[src/rtl/fport_telemetry_tx.sv]
// FPort downlink telemetry transmitter: builds one CRC'd, byte-stuffed 0x81 data frame per
// request and paces it into uart_tx, holding the half-duplex driver enable through a guard time.
module fport_telemetry_tx #(
    parameter int         GUARD_CYCLES = 50,
    parameter logic [7:0] FRAME_TYPE   = 8'h81,
    parameter logic [7:0] PRIM         = 8'h10
) (
    input  logic        clock,
    input  logic        rst,
    input  logic        req_valid,
    output logic        req_ready,
    input  logic [15:0] req_app_id,
    input  logic [31:0] req_data,
    input  logic        uart_busy,
    output logic        uart_send,
    output logic [7:0]  uart_data,
    output logic        tx_enable,
    output logic        frame_done
);
    localparam logic [7:0] FLAG = 8'h7E;
    localparam logic [7:0] ESC  = 8'h7D;
    localparam int CW = (GUARD_CYCLES > 1) ? $clog2(GUARD_CYCLES) : 1;
    localparam logic [CW-1:0] GUARD_LAST = CW'((GUARD_CYCLES > 1) ? GUARD_CYCLES - 1 : 0);

    typedef enum logic [2:0] {IDLE, SEND, WAIT_START, WAIT_END, GUARD} state_t;

    state_t        state;
    logic [7:0]    body [10];
    logic [7:0]    payload [9];
    logic [7:0]    crc_byte;
    logic [8:0]    crc_sum;
    logic [7:0]    crc_acc;
    logic [3:0]    idx;
    logic          stuff_pending;
    logic [7:0]    esc_byte;
    logic [CW-1:0] guard_cnt;
    logic          is_body;
    logic          need_stuff;
    logic [3:0]    bsel;
    logic [7:0]    logical_byte;
    logic [7:0]    wire_byte;
    logic          do_emit;

    // Handshake: a request transfers on any cycle with req_valid && req_ready; req_ready is
    // high only in IDLE, so requests outside IDLE are simply not taken (no queueing).
    assign req_ready = (state == IDLE);

    always_comb begin
        payload[0] = 8'h08;
        payload[1] = FRAME_TYPE;
        payload[2] = PRIM;
        payload[3] = req_app_id[7:0];
        payload[4] = req_app_id[15:8];
        payload[5] = req_data[7:0];
        payload[6] = req_data[15:8];
        payload[7] = req_data[23:16];
        payload[8] = req_data[31:24];
    end

    // Running sum with end-around carry folded back in after every byte.
    always_comb begin
        crc_acc = '0;
        crc_sum = '0;
        for (int i = 0; i < 9; i++) begin
            crc_sum = {1'b0, crc_acc} + {1'b0, payload[i]};
            crc_acc = crc_sum[7:0] + {7'd0, crc_sum[8]};
        end
        crc_byte = 8'hFF - crc_acc;
    end

    always_ff @(posedge clock) begin
        if (state == IDLE && req_valid) begin
            for (int i = 0; i < 9; i++) body[i] <= payload[i];
            body[9] <= crc_byte;
        end
    end

    // idx walks the logical frame: 0 = start flag, 1..10 = payload+CRC, 11 = end flag.
    always_comb begin
        is_body      = (idx >= 4'd1) && (idx <= 4'd10);
        bsel         = is_body ? idx - 4'd1 : 4'd0;
        logical_byte = is_body ? body[bsel] : FLAG;
        need_stuff   = is_body && (logical_byte == FLAG || logical_byte == ESC);
        if (stuff_pending)   wire_byte = esc_byte;
        else if (need_stuff) wire_byte = ESC;
        else                 wire_byte = logical_byte;
        do_emit = !uart_busy && ((state == IDLE && req_valid) || state == SEND);
    end

    always_ff @(posedge clock) begin
        if (rst) begin
            state         <= IDLE;
            uart_send     <= 1'b0;
            uart_data     <= 8'h00;
            tx_enable     <= 1'b0;
            frame_done    <= 1'b0;
            idx           <= 4'd0;
            stuff_pending <= 1'b0;
            esc_byte      <= 8'h00;
            guard_cnt     <= '0;
        end else begin
            uart_send  <= 1'b0;
            frame_done <= 1'b0;
            if (do_emit) begin
                uart_send <= 1'b1;
                uart_data <= wire_byte;
                if (stuff_pending) begin
                    stuff_pending <= 1'b0;
                    idx           <= idx + 4'd1;
                end else if (need_stuff) begin
                    stuff_pending <= 1'b1;
                    esc_byte      <= logical_byte ^ 8'h20;
                end else begin
                    idx <= idx + 4'd1;
                end
            end
            case (state)
                IDLE: begin
                    // An idle UART lets the start flag go out on the accept edge itself.
                    if (req_valid) begin
                        tx_enable <= 1'b1;
                        state     <= uart_busy ? SEND : WAIT_START;
                    end
                end
                SEND: begin
                    if (!uart_busy) state <= WAIT_START;
                end
                WAIT_START: begin
                    if (uart_busy) state <= WAIT_END;
                end
                WAIT_END: begin
                    if (!uart_busy) begin
                        if (stuff_pending || idx <= 4'd11) begin
                            state <= SEND;
                        end else if (GUARD_CYCLES <= 1) begin
                            state      <= IDLE;
                            tx_enable  <= 1'b0;
                            frame_done <= 1'b1;
                            idx        <= 4'd0;
                        end else begin
                            state     <= GUARD;
                            guard_cnt <= CW'(1);
                        end
                    end
                end
                GUARD: begin
                    if (guard_cnt == GUARD_LAST) begin
                        state      <= IDLE;
                        tx_enable  <= 1'b0;
                        frame_done <= 1'b1;
                        idx        <= 4'd0;
                    end else begin
                        guard_cnt <= guard_cnt + CW'(1);
                    end
                end
                default: state <= IDLE;
            endcase
        end
    end
endmodule

[config.mk]
export PLATFORM = ihp-sg13g2
export DESIGN_NAME = fport_telemetry_tx
export DESIGN_NICKNAME = d
export VERILOG_FILES = /design/src/rtl/fport_telemetry_tx.sv
export SDC_FILE = /design/constraint.sdc
export NUM_CORES = 1
export LEC_CHECK = 0
export BUFFER_PORTS_ARGS = -buffer_cell sg13g2_buf_2
export CAP_MARGIN = 20
export CORE_UTILIZATION = 26
export CTS_CLUSTER_SIZE = 8
export DETAILED_ROUTE_END_ITERATION = 10
export PLACE_DENSITY = 0.51
export SYNTH_ARGS = -nofsm -noshare
export SYNTH_HDL_FRONTEND = slang
export SYNTH_SLANG_ARGS = --single-unit
[constraint.sdc]
create_clock -name clock -period 10.85 [get_ports clock]
set_input_delay 2.17 -clock clock [delete_from_list [all_inputs] [get_ports clock]]
set_output_delay 2.17 -clock clock [all_outputs]
set_load 0.1 [all_outputs]
# [After elaboration in Yosys (flattened, before gate mapping)]
# Memory sizes are Yosys's and may differ from the RTL's.
# Index checks and enable logic that the tools add are counted.
[word_totals] mem_bits_rw=80 wordCells=92 n_memories=1 register_bits=33
[op_classes] n_eq_ne=14 add_sub_neg=16 n_lt_le_gt_ge=3 reduce_logical=16 n_bitwise=3 muxes=30
[mem_list] name="body" words=10 word_bits=8 read_ports=1 rd_ports_with_merged_regs=0 wr=10 line_no="28" text="logic [7:0] body [10];"
[ops] cell="$add A8 B1 Y8" count=6
[ops] cell="$add A8 B8 Y9" count=5
[ops] cell="$mux W4" count=6
[ops] cell="$mux W8" count=3
[ops] cell="$mux W3" count=6
[ops] cell="$mux W6" count=3
[ops] cell="$eq A8 B7 Y1 const B" count=2
[ops] cell="$pmux W3 S5" count=1
[ops] cell="$ne A2 B2 Y1 const B" count=7
[ops] cell="$pmux W6 S2" count=1
[ops] cell="$add A8 B8 Y9 const A" count=1
[ops] cell="$le A4 B4 Y1 const B" count=2
[ops] cell="$mux W1" count=8
[ops] cell="$sub A8 B8 Y8 const A" count=1
[ops] cell="$add A6 B1 Y6 const B" count=1
[ops] cell="$eq A3 B2 Y1 const B" count=2
[ops] cell="$eq A6 B6 Y1 const B" count=1
[ops] cell="$reduce_and A3 Y1" count=2
[ops] cell="$reduce_and A5 Y1" count=1
[ops] cell="$add A4 B1 Y4 const B" count=1
[ops] cell="$ge A4 B1 Y1 const B" count=1
[ops] cell="$logic_and A1 B1 Y1" count=4
[ops] cell="$reduce_and A4 Y1" count=1
[ops] cell="$reduce_bool A2 Y1" count=2
[ops] cell="other kinds (10)" count=14

# [Longest topological paths before layout]
# Gate-level depths: netlist (run 1).
[logic_depth] ltp_word=13 ltp_mapped=43

# [Worst setup path after synthesis (run 1)]
# Ideal clock, no wire load.
[synth_timing] path_kind="in2reg" startpoint="input req_app_id[2]" endpoint="memory body[9][3]" slack_ps=3657 setup_time_ps=119 stages=41 t_arrival_ps=7074 path_cell_list="buf_8 and2_2 buf_8 o21ai_1 a221oi_1 a21oi_1 o21ai_1 buf_2 nand3_1 buf_4 buf_8 a221oi_1 or3_1 nand4_1 a221oi_1 buf_4 a221oi_1 buf_4 (+5 left out) a221oi_1 buf_4 buf_8 mux2_1 nand4_1 buf_1 a221oi_1 a22oi_1 buf_4 o21ai_1 nor4_2 nor4_2 nor4_2 o21ai_1 a221oi_1 mux2_1 or4_1 nand3_1"
[synth_lines] element="start, declared" line_no="12" text="input logic [15:0] req_app_id,"
[synth_lines] element="end, declared" line_no="28"

==> results of run 1 <==
sequential cells by signal (all words and copies together), names as in the netlist:
signal,cells
tx_enable,1
body,56
uart_data,8
stuff_pending,1
uart_send,1
guard_cnt,6
state,3
esc_byte,8
frame_done,1
idx,4
layout make-up:
type                    instances  area (um2)
flip-flops and latches         89        4360
fillers                      4544       46500
clock inverters                 7        38.1
clock buffers                  17         749
tie cells                      89         646
multi-input cells            1096       11300
repair buffers                131        1070
inverters                      69         376
critical path: cells and delay by family:
kind	cells	cell delay, ns
AOI/OAI and AO/OA	16	3.57
and+or+nand+nor	9	1.52
muxes	2	0.33
buffers and inverters	6	1.04
xor gates and xnor gates	3	0.53
Yosys cell counts:
| cell type | instances |
|---|---|
| a21o_1 | 31 |
| a21oi_1 | 99 |
| a21oi_2 | 6 |
| a221oi_1 | 52 |
| a22oi_1 | 41 |
| and2_1 | 32 |
| and2_2 | 2 |
| and3_1 | 21 |
| and3_2 | 1 |
| and4_1 | 10 |
| buf_1 | 70 |
| buf_16 | 2 |
| buf_2 | 21 |
| buf_4 | 7 |
| buf_8 | 11 |
| dfrbpq_1 | 89 |
| inv_1 | 69 |
| mux2_1 | 39 |
| mux2_2 | 1 |
| nand2_1 | 132 |
| nand2_2 | 4 |
| nand2b_1 | 25 |
| nand2b_2 | 1 |
| nand3_1 | 64 |
| nand3b_1 | 9 |
| nand4_1 | 25 |
| nor2_1 | 141 |
| nor2_2 | 4 |
| nor2b_1 | 17 |
| nor3_1 | 51 |
| nor3_2 | 4 |
| nor4_1 | 24 |
| nor4_2 | 7 |
| o21ai_1 | 115 |
| or2_1 | 25 |
| or3_1 | 13 |
| or4_1 | 6 |
| tiehi | 1 |
| xnor2_1 | 76 |
| xor2_1 | 18 |
stage by stage:
stage               utilization [%]  instance area (um2)  power, mW  setup WS (ns)  std cells
finish                         28.5                18500       2.32           1.86       1498
global route                   28.5                18500       2.51           1.06       1498
CTS                            28.5                18500       2.33           1.90       1498
detailed placement             27.3                17800       1.99           1.60       1474
global placement               27.3                17800       1.98           1.88       1474
floorplan                         -                17800       1.75           3.66       1454
path summary, 6_finish.rpt:
| path | endpoint | slack [ns] |
|---|---|---|
| worst max register to register | esc_byte[7] | 8.01 |
| worst min register to register | esc_byte[5] | 0.27 |
| worst min-delay path | esc_byte[5] | 0.27 |
| worst max-delay path | body[9][1] | 1.86 |
per-layer routing:
layer	share of wire, %	wire [um]	global-route usage (%)	up-vias
Metal1	-	-	-	5036
Metal2	53	20700	15.0	4331
Metal3	44	17000	9.34	225
Metal4	2.6	998	0	7
Metal5	0.11	44	0	-
power by group:
| part | switching (mW) | internal (mW) | total [mW] |
|---|---|---|---|
| Sequential | 0.0210 | 0.516 | 0.537 |
| Clock | 0.105 | 0.223 | 0.330 |
| Combinational | 0.871 | 0.580 | 1.45 |
logic make-up (layout without fill, tap and decap cells):
group | count (synthesis) | after routing | synth area share [%]
and+or+nand+nor | 618 | 618 | 32.5
AOI/OAI and AO/OA | 344 | 344 | 21.1
buffers and inverters | 180 | 224 | 8.87
xor gates and xnor gates | 94 | 94 | 7.93
DFF | 89 | 89 | 25.4
muxes | 40 | 40 | 4.23
other | 1 | 89 | 0.0422
==> run metrics, run 1 <==
Worst Max-Slew Pin Slew=0.547 ns; Syn Area/Cell=approximately 13 um2; power density over cell area=~130 nW/um2; share of the synthesized area in the top cell type=about 25%; # Taps=0; IO Port Bufs=63; Hold Slack=between 0.2 and 0.3 ns; peak supply drop=approximately 0.0053 V; R2R cell count=17; Initial Util=between 20% and 30%; Total Wirelength=approximately 39000 um; Post-Route Setup TNS=0 ns; sequential-to-total area share from yosys stat=~25%; clock skew=roughly 0.013 ns; fmax=about 110 MHz; crit-path max cell delay=~0.47 ns; CTS tree=done; Synth Register Bits=89; number of setup buffers added after CTS=0; failing checks=max-fanout violations; Critical path origin=req_app_id[3]; CP Capture Type=register; first-pass GRT wire length=about 61000 um; CTS max path bufs=2; Layout area overhead=7.80%; number of global-route vias before repair=around 9400; Crit Path Max Fanout=8; RSZ-0062 raised after global routing=no; Initial DRC Count=roughly 710; I/O pin count=between 60 and 70; Num Clock Sinks=89; routed len/inst=25.8 um; Clock Latency Late Sink=~0.31 ns; Max H-tree Level=4; Post-Synthesis Cells=approximately 1400; WHS Path Cells=1; post-synth cell types=40; Synth area leader=dfrbpq_1; Core Area=between 60000 and 70000 um2; final setup violation count=0; WP data required=about 11 ns; final slew viol count=0; Slowest-stage cell, CP=a221oi_1; CTS Buf Count=17; die area=85400 um2; Final Hold Vio Count=0; Tot GR Track Use=between 5 and 6%; yosys warns=7; most frequent cells in the layout=nor2_1 (141), nand2_1 (132), o21ai_1 (115); RePlAce Congestion=approximately 0.47; final period demand of the worst path=about 9.0 ns; clock slew at reported path FFs=approximately 0.030 ns; Cell Rows=67; Remaining Overflow, GRT=0; root buf cell=buf_8; Crit path top cell by count=a221oi_1; startpoint types=input port; R2R Path Start=idx[1]; Final ANT Viol Nets=0; Area contributors post-synth=dfrbpq_1 (25%), xnor2_1 (6.4%), o21ai_1 (6.1%); DRC Markers=0; initial antenna violation count=0; Hold-fix buffers, CTS=0; Worst EP arrival=between 9 and 10 ns; status=finished, violations left; relative slew slack=78.2%; max-fanout violation count=1; fraction of layout cells with a size suffix above 1=about 7.3%; Avg Vias per Cell=6.41; Nets=1545; Resized Gates After CTS=0; HP Start=esc_byte[5]; height of the die=292 um; largest net degree at the start of global routing=17; worst min-delay path class=register to register; # diodes=0; MaxCap Viol Count=0; Crit Path Class=input port to register; most common cell after layout, fill and taps aside=nor2_1; Via Count=between 9000 and 10000; HPWL after DPL=around 32000 um; Syn Std Cell Area=17200 um2; P_leak=2960 nW; crit share post-route=around 83%; drt pass-1 iters=5; die width=292 um
(Power assumes the default switching activity.)
==> run 2, diff against run 1 <==
--- a/config.mk
+++ b/config.mk
@@ -5,12 +5,13 @@
 export SDC_FILE = /design/constraint.sdc
 export NUM_CORES = 1
 export LEC_CHECK = 0
+export ABC_AREA = 1
 export BUFFER_PORTS_ARGS = -buffer_cell sg13g2_buf_2
 export CAP_MARGIN = 20
 export CORE_UTILIZATION = 26
 export CTS_CLUSTER_SIZE = 8
 export DETAILED_ROUTE_END_ITERATION = 10
-export PLACE_DENSITY = 0.51
+export PLACE_DENSITY = 0.52
 export SYNTH_ARGS = -nofsm -noshare
 export SYNTH_HDL_FRONTEND = slang
 export SYNTH_SLANG_ARGS = --single-unit
==> constraint.sdc (replaced) <==
create_clock -name clock -period 9.1 [get_ports clock]
set_input_delay 1.82 -clock clock [delete_from_list [all_inputs] [get_ports clock]]
set_output_delay 1.82 -clock clock [all_outputs]
set_load 0.1 [all_outputs]
==> run metrics, run 2 <==
Core Area=41900 um2 (was 65000 um2); DRC Markers=0 (unchanged); initial antenna violation count=0 (unchanged); fillers=2855 (was 4544); Area contributors post-synth=dfrbpq_1 (40%), xnor2_1 (9.1%), nand2_1 (7.2%) (was dfrbpq_1 (25%), xnor2_1 (6.4%), o21ai_1 (6.1%)); Final Hold Vio Count=0 (unchanged); most frequent cells in the layout=nand2_1 (110), dfrbpq_1 (89), tiehi (89) (was nor2_1 (141), nand2_1 (132), o21ai_1 (115)); number of global-route vias before repair=5286 (was 9425); Via Count=5005 (was 9599); max-fanout violation count=1 (unchanged); first-pass GRT wire length=33600 um (was 61100 um); post-synth cell types=27 (was 40); Initial DRC Count=173 (was 714); Clock Latency Late Sink=0.30 ns (was 0.31 ns); most common cell after layout, fill and taps aside=nand2_1 (was nor2_1); status=finished, violations left (unchanged); leading cell type by number of instances after synthesis=nand2_1 (was nor2_1); root buf cell=buf_8 (unchanged); # diodes=0 (unchanged); drt pass-1 iters=4 (was 5); CTS Buf Count=17 (unchanged); Avg Vias per Cell=5.22 (was 6.41); Nets=1006 (was 1545); Final ANT Viol Nets=0 (unchanged); Top reg by flops=body (unchanged); I/O pin count=64 (unchanged); worst min-delay path class=register to register (unchanged); Syn Area/Cell=14.2 um2 (was 12.6 um2); share of the synthesized area in the top cell type=39.6% (was 25.4%); fmax=about 120 MHz; Syn Std Cell Area=11000 um2 (was 17200 um2); max FFs per register=56 (unchanged); Initial Util=26.3% (was 26.4%); startpoint types=input port (unchanged); crit share post-route=about nine tenths; top post-synthesis cells by count=nand2_1 (110), dfrbpq_1 (89), inv_1 (80) (was nor2_1 (141), nand2_1 (132), o21ai_1 (115)); CTS max path bufs=2 (unchanged); Max H-tree Level=4 (unchanged); RSZ-0062 raised after global routing=no (unchanged); Total Wirelength=21400 um (was 38700 um); # Taps=0 (unchanged); die width=241 um (was 292 um); Hold Slack=0.286 ns (was 0.272 ns); die area=58000 um2 (was 85400 um2); Remaining Overflow, GRT=0 (unchanged); Post-Synthesis Cells=777 (was 1366); Crit Path Max Fanout=5 (was 8); HPWL after DPL=18100 um (was 32200 um); Synth Flop Type=dfrbpq_1 (unchanged); routed len/inst=22.4 um (was 25.8 um); Worst EP arrival=8.46 ns (was 9.17 ns); clock skew=0.00757 ns (was 0.0128 ns); Tot GR Track Use=5.06% (was 5.95%); HP Start=body[7][7] (was esc_byte[5]); crit-path max cell delay=0.16 ns (was 0.47 ns); largest net degree at the start of global routing=17 (unchanged); Post-Route Setup TNS=0 ns (unchanged); height of the die=241 um (was 292 um); R2R Path Start=idx[0] (was idx[1]); Layout area overhead=18.6% (was 7.80%); clock slew at reported path FFs=0.03 ns (about the same); CP Capture Type=register (unchanged); final slew viol count=0 (unchanged); failing checks=max-fanout violations (unchanged); Synth Register Bits=89 (unchanged); MaxCap Viol Count=0 (unchanged); IO Port Bufs=63 (unchanged); Cell Rows=54 (was 67); Num Clock Sinks=89 (unchanged); Crit Path Class=input port to register (unchanged); sequential-to-total area share from yosys stat=39.6% (was 25.4%); Slowest-stage cell, CP=o21ai_1 (was a221oi_1); RePlAce Congestion=0.481 (was 0.469); final setup violation count=0 (unchanged); final period demand of the worst path=~8.3 ns; Crit path top cell by count=nand2_2 (was a221oi_1); relative slew slack=89.1% (was 78.2%); fraction of layout cells with a size suffix above 1=15.1% (was 7.34%); Critical path origin=req_app_id[1] (was req_app_id[3]); yosys warns=7 (unchanged); Synth area leader=dfrbpq_1 (unchanged); CTS tree=done (unchanged); Worst Max-Slew Pin Slew=0.272 ns (was 0.547 ns); Resized Gates After CTS=0 (unchanged); WP data required=9.28 ns (was 11.03 ns); Regs by FF count=body: 56 flops, esc_byte: 8 flops, uart_data: 8 flops (unchanged)
-- run 2: cell types whose count changed after synthesis, moves of 24 or more --
| cell | before | now |
|---|---|---|
| a21o_1 | 31 | 2 |
| buf_1 | 70 | 19 |
| nor2_1 | 141 | 43 |
| a21oi_1 | 99 | 55 |
| or2_1 | 25 | 0 |
| and2_1 | 32 | 0 |
| a221oi_1 | 52 | 6 |
| o21ai_1 | 115 | 64 |
| nor3_1 | 51 | 14 |
| nand2_2 | 4 | 44 |
| nand3_1 | 64 | 28 |
| nor4_1 | 24 | 0 |
| a22oi_1 | 41 | 12 |
-- run 2: worst max-delay path, delay by kind of cell --
| kind | cells | cell delay [ns] |
|---|---|---|
| simple gates | 57 | 5.05 |
| compound gates | 2 | 0.27 |
| xor+xnor | 9 | 1.13 |
| buf+inv | 2 | 0.19 |
-- run 2: worst paths after layout --
kind,endpoint,slack [ns],depth (start not counted)
max reg2reg,esc_byte[7],5.95,16
min,body[7][7],0.29,2
min reg2reg,body[7][7],0.29,2
max,body[9][6],0.82,70
-- run 2: layout make-up --
class                   instances  area, um2  area share, %
tie cells                      89        646           4.94
clock buffers                  17        749           5.73
flip-flops and latches         89       4360           33.4
multi-input cells             587       6060           46.4
repair buffers                 90        775           5.93
clock inverters                 7       38.1          0.292
inverters                      80        435           3.33
-- run 2: logic make-up (layout without fill, tap and decap cells) --
kind of cell,after synthesis,in the layout,share of synthesized area (%)
AO/OA/AOI/OAI,140,140,12.1
XOR/XNOR,104,104,13.7
buffers and inverters,100,194,5.29
flip-flops,89,89,39.6
multiplexers,21,21,3.46
other,1,89,0.0659
AND/OR/NAND/NOR,322,322,25.8
-- run 2: what timing repair did --
item,CTS,global route
endpoints found under the setup margin,0,3
setup buffers,0,2
hold buffers,0,0
-- run 2: routing by layer --
metal	routed length, um	up-vias	global-route usage [%]
Metal1	-	2853	-
Metal2	11500	2118	12.2
Metal3	9830	34	8.41
Metal4	147	0	0
Metal5	0	-	0
-- run 2: per-stage QoR --
step                      util, %  cells  setup WS (ns)  area [um2]
after floorplan                 -    865           1.25       11700
after global placement       29.2    933          0.694       12300
after detailed placement     29.2    933          0.441       12300
after CTS                    31.1    957          0.745       13000
after global routing         31.2    959         0.0385       13100
final                        31.2    959          0.821       13100
Power of run 2 is not shown: default switching activity piles up to over one toggle a cycle in this logic, so the estimate is an artifact.
==> run 3, diff against run 2 <==
--- a/config.mk
+++ b/config.mk
@@ -8,10 +8,10 @@
 export ABC_AREA = 1
 export BUFFER_PORTS_ARGS = -buffer_cell sg13g2_buf_2
 export CAP_MARGIN = 20
-export CORE_UTILIZATION = 26
+export CORE_UTILIZATION = 40
 export CTS_CLUSTER_SIZE = 8
 export DETAILED_ROUTE_END_ITERATION = 10
-export PLACE_DENSITY = 0.52
+export PLACE_DENSITY = 0.56
 export SYNTH_ARGS = -nofsm -noshare
 export SYNTH_HDL_FRONTEND = slang
 export SYNTH_SLANG_ARGS = --single-unit
==> run metrics, run 3 (same netlist as run 2, synthesis figures left out) <==
first-pass GRT wire length=31100 um (was 33600 um); Via Count=4980 (was 5005); Top reg by flops=body (unchanged); Resized Gates After CTS=0 (unchanged); drt pass-1 iters=4 (unchanged); fillers=1656 (was 2855); Nets=1005 (was 1006); Metal4 Track Usage GR=0.0442% (was 0%); number of setup buffers added after CTS=0 (unchanged); fin util=48.5% (was 31.2%); DRC Markers=0 (unchanged); final slew viol count=0 (unchanged); final setup violation count=0 (unchanged); initial antenna violation count=0 (unchanged); number of global-route vias before repair=5162 (was 5286); failing checks=max-fanout violations (unchanged); Final Hold Vio Count=0 (unchanged); wl on Metal2=10600 um (was 11500 um); Inst Count DP=934 (was 933); grt Metal2 use=16.2% (was 12.2%); I/O pin count=64 (unchanged); worst r2r dst=esc_byte[6] (was esc_byte[7]); Buf/Inv on CP=1 (was 2); WL Metal4=241 um (was 147 um); Max H-tree Level=4 (unchanged); WP data required=9.28 ns (about the same); WHS Path Cells=2 (unchanged); CTS max path bufs=2 (unchanged); HP Start=esc_byte[5] (was body[7][7]); Crit path top cell by count=nand2_2 (unchanged); crit-path max cell delay=0.22 ns (was 0.16 ns); worst min-delay path class=register to register (unchanged); root buf cell=buf_8 (unchanged); Metal3 usage=11.3% (was 8.41%); reg-to-reg slack, setup=6.01 ns (was 5.95 ns); max FFs per register=56 (unchanged); Finished Layout Cells=958 (was 959); MaxCap Viol Count=0 (unchanged); Remaining Overflow, GRT=0 (unchanged); most frequent cells in the layout=nand2_1 (110), dfrbpq_1 (89), tiehi (89) (unchanged); relative slew slack=89.6% (was 89.1%); Crit Path Max Fanout=5 (unchanged); hold endpoint=esc_byte[5] (was body[7][7]); height of the die=201 um (was 241 um); crit share post-route=90.8% (was 91.0%); R2R Path Start=idx[0] (unchanged); Tot GR Track Use=6.77% (was 5.06%); most common cell after layout, fill and taps aside=nand2_1 (unchanged); clock skew=0.00628 ns (was 0.00757 ns); Initial Util=40.9% (was 26.3%); fmax=121 MHz (about the same); die width=201 um (was 241 um); clock slew at reported path FFs=0.03 ns (about the same); crit-path leading delay family=simple AND/OR/NAND/NOR gates (unchanged); RePlAce Congestion=0.491 (was 0.481); final period demand of the worst path=8.26 ns (was 8.28 ns); CTS Buf Count=17 (unchanged); # Taps=0 (unchanged); largest net degree at the start of global routing=17 (unchanged); Avg Vias per Cell=5.20 (was 5.22); Regs by FF count=body: 56 flops, esc_byte: 8 flops, uart_data: 8 flops (unchanged); Worst Max-Slew Pin Slew=0.261 ns (was 0.272 ns); Crit Path Class=input port to register (unchanged); Hold-fix buffers, CTS=0 (unchanged); Total Wirelength=19800 um (was 21400 um); CTS tree=done (unchanged); Core Area=26900 um2 (was 41900 um2); CP Capture Type=register (unchanged); RSZ-0062 raised after global routing=no (unchanged); Clock Latency Late Sink=0.30 ns (about the same); Slowest-stage cell, CP=nand4_1 (was o21ai_1); Cell Rows=43 (was 54); max-fanout violation count=1 (unchanged); startpoint types=input port (unchanged); IO Port Bufs=63 (unchanged); Layout area overhead=18.5% (was 18.6%); routed len/inst=20.6 um (was 22.4 um); Worst EP arrival=8.44 ns (was 8.46 ns); # diodes=0 (unchanged); fraction of layout cells with a size suffix above 1=15.0% (was 15.1%); die area=40400 um2 (was 58000 um2); Num Clock Sinks=89 (unchanged); Metal3 wire length=8970 um (was 9830 um); Post-Route Setup TNS=0 ns (unchanged); GR peak layer=Metal2 (unchanged); status=finished, violations left (unchanged); R2R cell count=19 (was 16); Initial DRC Count=146 (was 173); HPWL after DPL=16700 um (was 18100 um); Final ANT Viol Nets=0 (unchanged)
==> run 3: how the worst max path moves through the flow <==
stage / startpoint / endpoint / slack, ns / depth (start not counted)
global route: req_app_id[1] / body[9][6] / 0.06 / 71
CTS: req_app_id[1] / body[9][6] / 0.85 / 70
finish: req_app_id[1] / body[9][6] / 0.84 / 70
global placement: req_app_id[1] / body[9][6] / 0.74 / 70
floorplan: req_app_id[2] / body[9][6] / 1.25 / 68
detailed placement: req_app_id[1] / body[9][6] / 0.55 / 71
==> run 3: routing by layer <==
metal   part of all wire (%)  vias to the layer above
Metal1                     -                     2856
Metal2                    53                     2083
Metal3                    45                       41
Metal4                   1.2                        0
Metal5                     0                        -
==> run 3: final cells by class <==
class                      count  area (um2)  area share [%]
clock buffer                  17         749            5.74
tie                           89         646            4.95
clock inverter                 7        38.1           0.292
inverter                      80         435            3.34
timing repair buffer          89         760            5.82
multi-input combinational    587        6060            46.5
sequential                    89        4360            33.4
==> run 3: worst min-delay path, cell delays in order (launching register included) <==
cell and delay (ns):
dfrbpq_1 0.16, inv_1 0.04, nor3_1 0.04
==> run 3: stage by stage <==
| step | hold slack [ns] | setup WS, ns | instance area, um2 |
|---|---|---|---|
| after floorplan | 0.259 | 1.25 | 11700 |
| after global placement | 0.272 | 0.737 | 12300 |
| after detailed placement | 0.274 | 0.551 | 12300 |
| after CTS | 0.283 | 0.851 | 13100 |
| after global routing | 0.297 | 0.0622 | 13100 |
| final | 0.280 | 0.836 | 13100 |
Power of run 3 is left out for the same reason.
